`config.mk`:
```
export PLATFORM = ihp-sg13g2
export DESIGN_NAME = ifu_fetch_queue_flat
export DESIGN_NICKNAME = d
export VERILOG_FILES = /design/src/rtl/ifu_fetch_queue_if.sv /design/src/rtl/ifu_fetch_queue.sv /design/src/flat_wrapper.sv
export SDC_FILE = /design/constraint.sdc
export NUM_CORES = 1
export LEC_CHECK = 0
export BUFFER_PORTS_ARGS = -buffer_cell sg13g2_buf_2
export CAP_MARGIN = 10
export CORE_MARGIN = 25
export CORE_UTILIZATION = 50
export DETAILED_ROUTE_END_ITERATION = 10
export GPL_TIMING_DRIVEN = 0
export PLACE_DENSITY_LB_ADDON = 0.25
export SLEW_MARGIN = 25
export SYNTH_ARGS = -nofsm -noshare
export SYNTH_HDL_FRONTEND = slang
export SYNTH_SLANG_ARGS = --single-unit
```
`constraint.sdc`:
```
create_clock -name clk_i -period 2 [get_ports clk_i]
set_input_delay 0.4 -clock clk_i [delete_from_list [all_inputs] [get_ports clk_i]]
set_output_delay 0.4 -clock clk_i [all_outputs]
set_load 0.05 [all_outputs]
```
`src/rtl/ifu_fetch_queue_if.sv`:
```
// Fetch-unit bus bundle: redirect, i-cache line request/response and decode issue handshake.
// master = fetch unit, slave = surrounding core/cache environment.
interface ifu_fetch_queue_if #(
    parameter int XLEN       = 64,
    parameter int ILEN       = 32,
    parameter int LINE_INSTR = 4
) ();
    logic                       flush_i;
    logic [XLEN-1:0]            flush_pc_i;
    logic                       read_req_o;
    logic [XLEN-1:0]            read_addr_o;
    logic                       read_ready_i;
    logic                       read_done_i;
    logic [LINE_INSTR*ILEN-1:0] line_i;
    logic [1:0]                 line_exc_i;
    logic                       issue_valid_o;
    logic                       issue_ready_i;
    logic [ILEN-1:0]            instruction_o;
    logic [XLEN-1:0]            curr_pc_o;
    logic                       except_o;
    logic [3:0]                 except_code_o;

    modport master (
        input  flush_i, flush_pc_i, read_ready_i, read_done_i, line_i, line_exc_i, issue_ready_i,
        output read_req_o, read_addr_o, issue_valid_o, instruction_o, curr_pc_o, except_o,
               except_code_o
    );

    modport slave (
        output flush_i, flush_pc_i, read_ready_i, read_done_i, line_i, line_exc_i, issue_ready_i,
        input  read_req_o, read_addr_o, issue_valid_o, instruction_o, curr_pc_o, except_o,
               except_code_o
    );
endinterface

```
`src/rtl/ifu_fetch_queue.sv`:
```
// Sequential line fetcher feeding an instruction queue; drops stale responses after a
// redirect and halts after delivering a faulting fetch.
module ifu_fetch_queue #(
    parameter int              XLEN       = 64,
    parameter int              ILEN       = 32,
    parameter int              LINE_INSTR = 4,
    parameter int              IQ_DEPTH   = 4,
    parameter logic [XLEN-1:0] BOOT_PC    = '0
) (
    input  logic               clk_i,
    input  logic               rst_ni,
    ifu_fetch_queue_if.master  bus
);
    localparam int OFF_W    = $clog2(LINE_INSTR);
    localparam int LINE_LSB = OFF_W + 2;
    localparam int PTR_W    = $clog2(IQ_DEPTH);
    localparam int CNT_W    = PTR_W + 1;

    typedef enum logic [2:0] {IDLE, REQ, WAIT, DRAIN, HALT} state_e;

    typedef struct packed {
        logic [XLEN-1:0] pc;
        logic [ILEN-1:0] instr;
        logic [1:0]      exc;
    } iq_entry_t;

    state_e                     state_q;
    logic [XLEN-1:0]            fetch_pc_q;
    logic                       drop_q;
    logic [OFF_W-1:0]           slot_q;
    logic [LINE_INSTR*ILEN-1:0] line_q;
    logic [1:0]                 exc_q;
    logic                       read_req_q;
    logic [XLEN-1:0]            read_addr_q;

    iq_entry_t                  iq_q [IQ_DEPTH];
    logic [PTR_W-1:0]           rd_ptr_q, rd_ptr_d, wr_ptr_q, wr_ptr_d;
    logic [CNT_W-1:0]           cnt_q, cnt_d;

    logic                       pop, push, last_slot, outstanding;
    logic [XLEN-1:0]            flush_pc, next_pc;
    iq_entry_t                  push_entry, head;

    function automatic logic [XLEN-1:0] line_base(input logic [XLEN-1:0] pc);
        return {pc[XLEN-1:LINE_LSB], {LINE_LSB{1'b0}}};
    endfunction

    assign flush_pc  = bus.flush_pc_i & ~XLEN'(3);
    assign next_pc   = fetch_pc_q + XLEN'(4);
    assign last_slot = &slot_q;
    assign pop       = (cnt_q != '0) && bus.issue_ready_i;
    assign push      = (state_q == DRAIN) && ((cnt_q != CNT_W'(IQ_DEPTH)) || pop);

    // A response is still owed to us if we are waiting and it has not come back yet,
    // or if the cache takes the request in the very cycle we redirect.
    assign outstanding = ((state_q == WAIT) && !bus.read_done_i) ||
                         ((state_q == REQ) && bus.read_ready_i);

    always_comb begin
        push_entry       = '0;
        push_entry.pc    = fetch_pc_q;
        push_entry.exc   = exc_q;
        push_entry.instr = (exc_q != 2'd0) ? '0 : line_q[int'(slot_q)*ILEN +: ILEN];
    end

    always_ff @(posedge clk_i or negedge rst_ni) begin
        if (!rst_ni) begin
            state_q     <= IDLE;
            fetch_pc_q  <= BOOT_PC;
            drop_q      <= 1'b0;
            slot_q      <= '0;
            line_q      <= '0;
            exc_q       <= 2'd0;
            read_req_q  <= 1'b0;
            read_addr_q <= '0;
        end else if (bus.flush_i) begin
            state_q     <= REQ;
            fetch_pc_q  <= flush_pc;
            drop_q      <= (drop_q && !bus.read_done_i) || outstanding;
            read_req_q  <= 1'b1;
            read_addr_q <= line_base(flush_pc);
        end else begin
            // The stale response may land while we are already re-requesting.
            if (bus.read_done_i && drop_q) drop_q <= 1'b0;
            case (state_q)
                IDLE: begin
                    state_q     <= REQ;
                    read_req_q  <= 1'b1;
                    read_addr_q <= line_base(fetch_pc_q);
                end
                REQ: begin
                    if (bus.read_ready_i) begin
                        state_q     <= WAIT;
                        read_req_q  <= 1'b0;
                        read_addr_q <= '0;
                    end
                end
                WAIT: begin
                    if (bus.read_done_i) begin
                        if (drop_q) begin
                            state_q     <= REQ;
                            read_req_q  <= 1'b1;
                            read_addr_q <= line_base(fetch_pc_q);
                        end else begin
                            state_q <= DRAIN;
                            line_q  <= bus.line_i;
                            exc_q   <= bus.line_exc_i;
                            slot_q  <= fetch_pc_q[LINE_LSB-1:2];
                        end
                    end
                end
                DRAIN: begin
                    if (push) begin
                        fetch_pc_q <= next_pc;
                        slot_q     <= slot_q + OFF_W'(1);
                        if (exc_q != 2'd0) begin
                            state_q <= HALT;
                        end else if (last_slot) begin
                            state_q     <= REQ;
                            read_req_q  <= 1'b1;
                            read_addr_q <= line_base(next_pc);
                        end
                    end
                end
                HALT: ;
                default: state_q <= IDLE;
            endcase
        end
    end

    always_comb begin
        rd_ptr_d = rd_ptr_q;
        wr_ptr_d = wr_ptr_q;
        cnt_d    = cnt_q;
        if (bus.flush_i) begin
            rd_ptr_d = '0;
            wr_ptr_d = '0;
            cnt_d    = '0;
        end else begin
            if (pop)  rd_ptr_d = rd_ptr_q + PTR_W'(1);
            if (push) wr_ptr_d = wr_ptr_q + PTR_W'(1);
            cnt_d = cnt_q + CNT_W'(push) - CNT_W'(pop);
        end
    end

    always_ff @(posedge clk_i or negedge rst_ni) begin
        if (!rst_ni) begin
            rd_ptr_q <= '0;
            wr_ptr_q <= '0;
            cnt_q    <= '0;
            for (int i = 0; i < IQ_DEPTH; i++) iq_q[i] <= '0;
        end else begin
            rd_ptr_q <= rd_ptr_d;
            wr_ptr_q <= wr_ptr_d;
            cnt_q    <= cnt_d;
            if (push && !bus.flush_i) iq_q[wr_ptr_q] <= push_entry;
        end
    end

    assign head              = iq_q[rd_ptr_q];
    assign bus.read_req_o    = read_req_q;
    assign bus.read_addr_o   = read_addr_q;
    assign bus.issue_valid_o = (cnt_q != '0);
    assign bus.instruction_o = head.instr;
    assign bus.curr_pc_o     = head.pc;
    assign bus.except_o      = (head.exc != 2'd0);
    assign bus.except_code_o = (head.exc == 2'd0) ? 4'd0 : (head.exc == 2'd1) ? 4'd12 : 4'd1;
endmodule

```
`src/flat_wrapper.sv`:
```
// flat-port wrapper written by rule: the top's interface ports become plain ports
module ifu_fetch_queue_flat 
#(
    parameter int              XLEN       = 64,
    parameter int              ILEN       = 32,
    parameter int              LINE_INSTR = 4,
    parameter int              IQ_DEPTH   = 4,
    parameter logic [XLEN-1:0] BOOT_PC    = '0
)
  (clk_i, rst_ni, bus_flush_i, bus_flush_pc_i, bus_read_ready_i, bus_read_done_i, bus_line_i, bus_line_exc_i, bus_issue_ready_i, bus_read_req_o, bus_read_addr_o, bus_issue_valid_o, bus_instruction_o, bus_curr_pc_o, bus_except_o, bus_except_code_o);
  ifu_fetch_queue_if #(.XLEN(XLEN), .ILEN(ILEN), .LINE_INSTR(LINE_INSTR)) bus_i ();
  input  logic clk_i;
  input  logic rst_ni;
  input wire logic [$bits(bus_i.flush_i)-1:0] bus_flush_i;
  input wire logic [$bits(bus_i.flush_pc_i)-1:0] bus_flush_pc_i;
  input wire logic [$bits(bus_i.read_ready_i)-1:0] bus_read_ready_i;
  input wire logic [$bits(bus_i.read_done_i)-1:0] bus_read_done_i;
  input wire logic [$bits(bus_i.line_i)-1:0] bus_line_i;
  input wire logic [$bits(bus_i.line_exc_i)-1:0] bus_line_exc_i;
  input wire logic [$bits(bus_i.issue_ready_i)-1:0] bus_issue_ready_i;
  output wire logic [$bits(bus_i.read_req_o)-1:0] bus_read_req_o;
  output wire logic [$bits(bus_i.read_addr_o)-1:0] bus_read_addr_o;
  output wire logic [$bits(bus_i.issue_valid_o)-1:0] bus_issue_valid_o;
  output wire logic [$bits(bus_i.instruction_o)-1:0] bus_instruction_o;
  output wire logic [$bits(bus_i.curr_pc_o)-1:0] bus_curr_pc_o;
  output wire logic [$bits(bus_i.except_o)-1:0] bus_except_o;
  output wire logic [$bits(bus_i.except_code_o)-1:0] bus_except_code_o;
  assign bus_i.flush_i = bus_flush_i;
  assign bus_i.flush_pc_i = bus_flush_pc_i;
  assign bus_i.read_ready_i = bus_read_ready_i;
  assign bus_i.read_done_i = bus_read_done_i;
  assign bus_i.line_i = bus_line_i;
  assign bus_i.line_exc_i = bus_line_exc_i;
  assign bus_i.issue_ready_i = bus_issue_ready_i;
  assign bus_read_req_o = bus_i.read_req_o;
  assign bus_read_addr_o = bus_i.read_addr_o;
  assign bus_issue_valid_o = bus_i.issue_valid_o;
  assign bus_instruction_o = bus_i.instruction_o;
  assign bus_curr_pc_o = bus_i.curr_pc_o;
  assign bus_except_o = bus_i.except_o;
  assign bus_except_code_o = bus_i.except_code_o;
  ifu_fetch_queue #(.XLEN(XLEN), .ILEN(ILEN), .LINE_INSTR(LINE_INSTR), .IQ_DEPTH(IQ_DEPTH), .BOOT_PC(BOOT_PC)) u_core (.clk_i(clk_i), .rst_ni(rst_ni), .bus(bus_i));
endmodule
```
## After elaboration in Yosys (flattened, before gate mapping)

Index checks and enable logic that the tools add are counted.

| word-level totals | value |
|---|---|
| bits in registers | 664 |
| output and inout port bits | 167 |

| cells by class | value |
|---|---|
| add/subtract/negate cells | 6 |
| $lt $le $gt $ge | 3 |
| equal/unequal tests | 17 |
| shift operators | 1 |
| multiplexer cells | 47 |
| bitwise gates (word level) | 4 |
| reductions and logical operators | 30 |

Operators with widths:

| kind | number |
|---|---|
| 2-to-1 mux 64 bit | 10 |
| bitwise mux 392 bit | 1 |
| 2-to-1 mux 98 bit | 3 |
| one-hot mux 64 bit (4 select lines) | 1 |
| binary-select mux 98 bit (select 2 bit) | 1 |
| demux 98 bit (select 2 bit) | 1 |
| variable part select 128 x 8 -> 32 bit | 1 |
| adder 64 x 3 -> 64 bit (second input constant) | 1 |
| 2-to-1 mux 32 bit | 1 |
| 2-to-1 mux 3 bit | 7 |
| 2-to-1 mux 2 bit | 8 |
| one-hot mux 3 bit (5 select lines) | 1 |
| nonzero test 2 bit | 7 |
| != test 3 bit (second input constant) | 4 |
| AND reduction 5 bit | 2 |
| 2-to-1 mux 1 bit | 9 |
| != test 3 x 2 -> 1 bit (second input constant) | 3 |
| logical AND 1 bit | 8 |
| 2-to-1 mux 4 bit | 2 |
| AND reduction 7 bit | 1 |
| adder 2 x 1 -> 2 bit (second input constant) | 3 |
| == test 3 x 2 -> 1 bit (second input constant) | 2 |
| greater-or-equal comparator 3 bit (second input constant) | 2 |
| != test 2 bit (second input constant) | 3 |
| 20 further kinds | 26 |

## Logic depth before layout (Yosys ltp)

Gate-level depths: netlist of run 1.

| depth | value |
|---|---|
| word-level depth | 7 |
| gate-level depth with buffers | 13 |
| gate-level depth less buffers | 6 |

## Worst setup path before layout of run 1

Ideal clock, no wire load.

| timing path | value |
|---|---|
| kind | flip-flop to output port |
| from | register u_core.rd_ptr_q[0] |
| to | output bus_except_code_o[3] |
| data arrival time | 1.413 ns |
| data required time | 1.600 ns |
| slack | 0.187 ns |
| cell stages (with the launch flop) | 5 |
| path buffers | 2 |
| cells stage by stage | dfrbpq_1 > buf_1 > mux4_1 > nor2b_1 > buf_1 |

| on the way | value |
|---|---|
| word-level cells in the longest chain between the ends | 7 |

RTL lines:

| element | RTL line | source |
|---|---|---|
| start: declaration | ifu_fetch_queue.sv:37 | `logic [PTR_W-1:0] rd_ptr_q, rd_ptr_d, wr_ptr_q, wr_ptr_d;` |
| start signal: assignment | ifu_fetch_queue.sv:153 | `rd_ptr_q <= rd_ptr_d;` |
| NOT 2 -> 3 bit (implied by the code) * | ifu_fetch_queue.sv:160 | `assign head = iq_q[rd_ptr_q];` |
| binary-select mux 98 bit (select 2 bit) * | ifu_fetch_queue.sv:160 |  |
| 2-to-1 mux 98 bit (implied by the code) * (2 in a row) | ifu_fetch_queue.sv:160 |  |
| == test 2 x 1 -> 1 bit | ifu_fetch_queue.sv:167 | `assign bus.except_code_o = (head.exc == 2'd0) ? 4'd0 : (head.exc == 2'd1) ? 4'd12 : 4'd1;` |
| 2-to-1 mux 4 bit | ifu_fetch_queue.sv:167 |  |
| 2-to-1 mux 4 bit * | ifu_fetch_queue.sv:167 |  |
| end: declaration | flat_wrapper.sv:27 | `output wire logic [$bits(bus_i.except_code_o)-1:0] bus_except_code_o;` |

Every way passes the cells marked *; elsewhere a longest branch is shown, timed or not. The select of a mux whose other input is x is not followed.

## Worst setup path in the final report of run 1

| timing path | value |
|---|---|
| from | input bus_flush_i |
| to | register u_core.fetch_pc_q[33] |

| on the way | value |
|---|---|
| word-level cells in the longest chain between the ends | 2 |

RTL lines:

| element | RTL line | source |
|---|---|---|
| start: declaration | flat_wrapper.sv:14 | `input wire logic [$bits(bus_i.flush_i)-1:0] bus_flush_i;` |
| nonzero test 2 bit (no source line) | n/a |  |
| AND reduction 2 bit (no source line) | n/a |  |
| end signal: assignment | ifu_fetch_queue.sv:78 | `fetch_pc_q <= flush_pc;` |
| end signal: assignment | ifu_fetch_queue.sv:114 | `fetch_pc_q <= next_pc;` |
| end: declaration | ifu_fetch_queue.sv:28 | `logic [XLEN-1:0] fetch_pc_q;` |

Parallel ways exist; a longest one is shown, timed or not.
A chain may end at the register's enable or synchronous reset.

==> impl_metrics.env, run 1 <==
export IMPL_syn_area_um2=58400
export IMPL_p_comb_frac=0.290
export IMPL_fin_nets=3726
export IMPL_maxSlewViolCount=0
export IMPL_final_common_cell="dfrbpq_1"
export IMPL_start_util=0.503
export IMPL_grt_use_total=0.132
export IMPL_clkSinkCount=650
export IMPL_cp_data_arrival_time_ns=2.18
export IMPL_core_area_um2=116000
export IMPL_end_kind="register"
export IMPL_synth_comb_area_leader="multiplexers"
export IMPL_leakage_nw=3430
export IMPL_grt_start_max_net_pins=17
export IMPL_antenna_found_initial=0
export IMPL_die_y_um=392
export IMPL_p_seq_frac=0.475
export IMPL_status="finished with violations"
export IMPL_muxShareOfSynthArea=0.199
export IMPL_grt_pass1_wl_um=226000
export IMPL_cts_root_buf="buf_16"
export IMPL_grt_overflow_total=0
export IMPL_viasPerCell=7.21
export IMPL_power_total_mw=52.4
export IMPL_synth_seq_cells=650
export IMPL_hold_viol_final=0
export IMPL_path_max_fanout=8
export IMPL_grt_pass1_vias=26200
export IMPL_area_growth_pct=20.4
export IMPL_cts_inserted_buffers=99
export IMPL_htreeDepth=4
export IMPL_io_buffers=355
export IMPL_whs_ns=0.237
export IMPL_worstSetupStartpointType="input pin"
export IMPL_min_delay_start="bus_read_done_i"
export IMPL_synth_warnings=1
export IMPL_drt_iter0_drc=2158
export IMPL_setup_viol=0
export IMPL_ant_nets=0
export IMPL_ys_dominant_reg_cell="dfrbpq_1"
export IMPL_wl_per_cell_um=45.3
export IMPL_yosys_area_share_xor_xnor=0.0147
export IMPL_relSlewSlack=0.819
export IMPL_swShare=0.277
export IMPL_num_io_pins=367
export IMPL_tightest_slew_ns=0.454
export IMPL_max_vdd_ir_drop_mv=19.9
export IMPL_p_clk_frac=0.236
export IMPL_routed_wl_um=160000
export IMPL_synth_compound_area_share=0.0782
export IMPL_multi_input_area_um2=23100
export IMPL_avgSynthCellArea_um2=21.5
export IMPL_die_w_um=392
export IMPL_hold_class="in2reg"
export IMPL_vias=25500
export IMPL_clk_pin_slew_ns=0.03
export IMPL_fillers=5570
export IMPL_max_cap_viol_count=0
export IMPL_syn_instance_count=2711
export IMPL_drc=0
export IMPL_ys_types=38
export IMPL_startpoint="bus_flush_i"
export IMPL_p_per_area_nw_per_um2=745
export IMPL_tapCellCount=0
export IMPL_clock_latency_ns=0.35
export IMPL_yosys_area_share_simple=0.102
export IMPL_max_freq_mhz=509
export IMPL_cts_tree="done"
export IMPL_power_switching_mw=14.5
export IMPL_cp_data_required_time_ns=2.21
export IMPL_dieArea_um2=153000
export IMPL_drive_gt1_frac=0.233
export IMPL_drv_fanout=1
export IMPL_yosysSeqAreaShare=0.545
export IMPL_skew_ns=0.00991
export IMPL_gp_congestion=0.572
export IMPL_final_cell_mix="dfrbpq_1, buf_2, mux2_1"
export IMPL_worstSetupPathType="in2reg"
export IMPL_fin_crit_sh=0.982
export IMPL_dr_pass1_iters=5
export IMPL_r2r_start="u_core.fetch_pc_q[5]$_DFFE_PN0P_"
export IMPL_seq_area_um2=31900
export IMPL_rows=90
export IMPL_dp_hpwl_um=127000
export IMPL_holdBufCountCts=0
export IMPL_n_antenna_cell=0
export IMPL_violations="fanout limit"
export IMPL_max_clock_path_buffers=3
export IMPL_p_int_mw=37.9
export IMPL_fin_crit_ns=1.96
## cells in the mapped netlist, types with 31 or more instances
| master | instances | share of area |
|---|---|---|
| nand2_1 | 313 | 0.039 |
| a221oi_1 | 42 | 0.010 |
| nand3_1 | 40 | 0.0062 |
| mux2_1 | 371 | 0.12 |
| buf_4 | 64 | 0.016 |
| xnor2_1 | 31 | 0.0077 |
| mux4_1 | 128 | 0.084 |
| inv_1 | 37 | 0.0034 |
| o21ai_1 | 298 | 0.046 |
| buf_2 | 106 | 0.016 |
| nand2b_1 | 38 | 0.0059 |
| nor2_1 | 89 | 0.011 |
| dfrbpq_1 | 650 | 0.55 |
| a21oi_1 | 78 | 0.012 |
| nor3_1 | 48 | 0.0075 |
| buf_1 | 120 | 0.015 |
| nor4_1 | 35 | 0.0065 |
## kinds of logic (layout without fill, tap and decap cells)
logic type	after synthesis	after routing
and+or+nand+nor	689	689
other	1	7
xor gates and xnor gates	59	59
buffers and inverters	350	1172
DFF	650	650
AOI/OAI and AO/OA	463	463
muxes	499	499
## critical path, stage by stage
cell and delay [ns]:
buf_1 0.08, buf_2 0.11, buf_1 0.16, buf_1 0.16, buf_1 0.25, buf_2 0.21, buf_2 0.22, buf_1 0.18
buf_1 0.27, o21ai_1 0.12
## area by class of cell
class	instances	area share
tie	7	0.000723
buffer	309	0.0492
multi-input combinational	1710	0.329
inverter	38	0.00297
sequential	650	0.453
timing repair buffer	711	0.0915
clock buffer	114	0.0736
## flip-flops by register name (all words and copies together) (netlist names)
| register | count |
|---|---|
| u_core.slot_q | 2 |
| u_core.exc_q | 2 |
| u_core.drop_q | 1 |
| u_core.cnt_q | 3 |
| u_core.bus.read_req_o | 1 |
| u_core.line_q | 128 |
| u_core.iq_q | 384 |
| u_core.rd_ptr_q | 2 |
| u_core.wr_ptr_q | 2 |
| u_core.fetch_pc_q | 62 |
| u_core.bus.read_addr_o | 60 |
| u_core.state_q | 3 |
## timing repair
action | in CTS | in global routing
pin swaps | 7 | 13
endpoints found under the setup margin | 408 | 456
setup buffers | 10 | 15
gates resized for setup | 132 | 82
gates cloned | 0 | 0
## through the flow
step           std cells  setup TNS [ns]  instance area (µm²)  setup slack, ns  utilization
2_1_floorplan       2717               0                58400            0.187            -
3_3_place_gp        3072        -3829.95                61700            -6.26        0.531
3_5_place_dp        3403         -117.17                64100           -0.772        0.552
4_1_cts             3525               0                69800          0.00315        0.601
5_1_grt             3539        -0.00964                70300         -0.00452        0.605
6_report            3539               0                70300           0.0364        0.605
## power by group through the flow
| stage | sequential (mW) | combinational (mW) | clock, mW |
|---|---|---|---|
| after floorplan | 25.3 | 9.03 | 0 |
| after global placement | 25.3 | 14.0 | 0 |
| after detailed placement | 25.0 | 14.7 | 0 |
| final | 24.9 | 15.2 | 12.3 |
| after global routing | 25.1 | 16.1 | 12.8 |
| after CTS | 24.9 | 15.0 | 12.3 |
## final timing paths
path                                                          end  slack, ns  depth (start not counted)
setup / recovery                u_core.fetch_pc_q[33]$_DFFE_PN0P_       0.04                         10
hold / removal                          u_core.drop_q$_DFFE_PN0P_       0.24                          2
setup reg to reg           u_core.bus.read_addr_o[46]$_DFFE_PN0P_       0.04                         12
hold reg to reg                      u_core.iq_q[187]$_DFFE_PN0P_       0.28                          2
max in group asynchronous            u_core.iq_q[200]$_DFFE_PN0P_       0.40                          6
min in group asynchronous            u_core.iq_q[323]$_DFFE_PN0P_       0.66                          3
## metal layers
layer / part of all wire / up-vias / track usage / wire (µm)
Metal1: - / 11900 / - / -
Metal3: 0.45 / 1127 / 0.216 / 72800
Metal2: 0.48 / 12400 / 0.311 / 77000
Metal4: 0.060 / 71 / 0.0111 / 9670
Metal5: 0.0046 / - / 0.000552 / 733
Power figures use the tool's default switching activity.
==> inputs of run 2 (changes only) <==
CORE_MARGIN = default   (was 25)
GPL_TIMING_DRIVEN = 1   (was 0)
RECOVER_POWER = 25   (was default)
==> run 2 against run 1 <==
Net effect: the flow still finishes with violations (fanout limit); clock skew shrank 0.0030 ns; cell count shrank 4.3%; routed wire length shrank 20%; via count shrank 8.3%; combinational power shrank 11%; die area shrank 7.5%; sequential power is essentially flat; fmax grew 4.3%; non-clock buffer count shrank 153; worst hold slack gained 0.0033 ns; critical path type is now reg2out.
==> impl_metrics.env, run 2 (synthesis results as in run 1) <==
export IMPL_max_vdd_ir_drop_mv=15.3
export IMPL_metal4_length_um=4660
export IMPL_swShare=0.265
export IMPL_setup_viol=0
export IMPL_grt_use_total=0.115
export IMPL_wl_metal2_um=64000
export IMPL_max_clock_path_buffers=3
export IMPL_hold_class="in2reg"
export IMPL_clk_pin_slew_ns=0.03
export IMPL_tapCellCount=0
export IMPL_cp_data_arrival_time_ns=1.48
export IMPL_fin_crit_sh=0.941
export IMPL_drc=0
export IMPL_cts_setup_buffers=0
export IMPL_htreeDepth=4
export IMPL_rsz0062_at_grt="no"
export IMPL_num_io_pins=367
export IMPL_dr_pass1_iters=5
export IMPL_grt_pass1_wl_um=191000
export IMPL_holdBufCountCts=0
export IMPL_wl_metal3_um=59900
export IMPL_final_util=0.584
export IMPL_relSlewSlack=0.789
export IMPL_p_per_area_nw_per_um2=749
export IMPL_rows=90
export IMPL_hold_viol_final=0
export IMPL_max_freq_mhz=531
export IMPL_power_switching_mw=13.4
export IMPL_path_max_fanout=8
export IMPL_core_area_um2=116000
export IMPL_dp_cells=3272
export IMPL_final_cells=3387
export IMPL_fin_crit_ns=1.88
export IMPL_end_kind="primary output"
export IMPL_postLayoutCellArea_um2=67800
export IMPL_die_w_um=377
export IMPL_tightest_slew_ns=0.530
export IMPL_p_seq_frac=0.492
export IMPL_status="finished with violations"
export IMPL_cts_root_buf="buf_16"
export IMPL_p_clk_frac=0.242
export IMPL_wl_per_cell_um=38.0
export IMPL_cp_data_required_time_ns=1.60
export IMPL_final_cell_mix="dfrbpq_1, buf_1, buf_2"
export IMPL_top_regs="u_core.iq_q: 384 flops, u_core.line_q: 128 flops, u_core.fetch_pc_q: 62 flops"
export IMPL_clkSinkCount=650
export IMPL_leakage_nw=3530
export IMPL_vias=23400
export IMPL_antenna_found_initial=0
export IMPL_worstSetupStartpointType="register"
export IMPL_die_y_um=377
export IMPL_violations="fanout limit"
export IMPL_drive_gt1_frac=0.173
export IMPL_largest_register_ffs=384
export IMPL_grt_pass1_vias=24700
export IMPL_p_int_mw=37.3
export IMPL_skew_ns=0.00692
export IMPL_setup_tns_final_ns=0
export IMPL_p_comb_frac=0.265
export IMPL_gp_congestion=0.560
export IMPL_maxSlewViolCount=0
export IMPL_post_cts_resize_count=4
export IMPL_routed_wl_um=129000
export IMPL_drv_fanout=1
export IMPL_worstSetupPathType="reg2out"
export IMPL_ant_nets=0
export IMPL_cts_inserted_buffers=99
export IMPL_dieArea_um2=142000
export IMPL_grt_overflow_total=0
export IMPL_viasPerCell=6.91
export IMPL_start_util=0.503
export IMPL_whs_ns=0.240
export IMPL_dp_hpwl_um=101000
export IMPL_final_common_cell="dfrbpq_1"
export IMPL_drt_iter0_drc=1375
export IMPL_top_register="u_core.iq_q"
export IMPL_clock_latency_ns=0.35
export IMPL_grt_start_max_net_pins=17
export IMPL_io_buffers=357
export IMPL_fin_nets=3573
export IMPL_area_growth_pct=16.0
export IMPL_max_cap_viol_count=0
export IMPL_place_area_um2=62800
export IMPL_cts_tree="done"
## run 2: cell type report
class,count,area [µm²]
diodes,1,5.44
flip-flops and latches,650,31800
inverters,38,209
clock buffers,114,5170
multi-input cells,1710,23000
tie cells,7,50.8
repair buffers,867,7500
fillers,5711,48300
## run 2: final timing paths
path,cells after the start,to,start,slack [ns]
setup / recovery,5,bus_instruction_o[14],u_core.rd_ptr_q[0]$_DFFE_PN0P_,0.12
hold / removal,2,u_core.drop_q$_DFFE_PN0P_,bus_read_done_i,0.24
setup reg to reg,7,u_core.fetch_pc_q[45]$_DFFE_PN0P_,u_core.fetch_pc_q[26]$_DFFE_PN0P_,0.12
hold reg to reg,2,u_core.iq_q[336]$_DFFE_PN0P_,u_core.iq_q[336]$_DFFE_PN0P_,0.28
max in group asynchronous,5,u_core.bus.read_addr_o[54]$_DFFE_PN0P_,rst_ni,0.39
min in group asynchronous,2,u_core.line_q[91]$_DFFE_PN0P_,rst_ni,0.48
## run 2: layer usage
metal   up-vias  GRT usage  share of wire
Metal1    11600          -              -
Metal5        -          0       0.000093
Metal2    11200      0.273           0.50
Metal4        5    0.00396          0.036
Metal3      596      0.192           0.47
## run 2: power by group through the flow
stage	combinational (mW)	sequential [mW]	clock [mW]
after floorplan	9.03	25.3	0
after global placement	13.3	24.9	0
after detailed placement	13.5	25.1	0
after CTS	13.6	25.0	12.3
after global routing	14.4	25.3	12.8
final	13.5	25.0	12.3
## run 2: critical path, cell delays in order (launching register included)
cell      delay (ns)
dfrbpq_2        0.25
buf_8           0.14
buf_2           0.12
buf_1           0.18
mux4_1          0.28
buf_2           0.15
## run 2: metrics by stage
| step | power (mW) | setup WS (ns) |
|---|---|---|
| 6_report | 50.7 | 0.118 |
| 5_1_grt | 52.5 | 0.00148 |
| 4_1_cts | 50.9 | 0.0558 |
| 3_5_place_dp | 38.7 | 0.0936 |
| 3_3_place_gp | 38.3 | 0.154 |
| 2_1_floorplan | 34.3 | 0.187 |
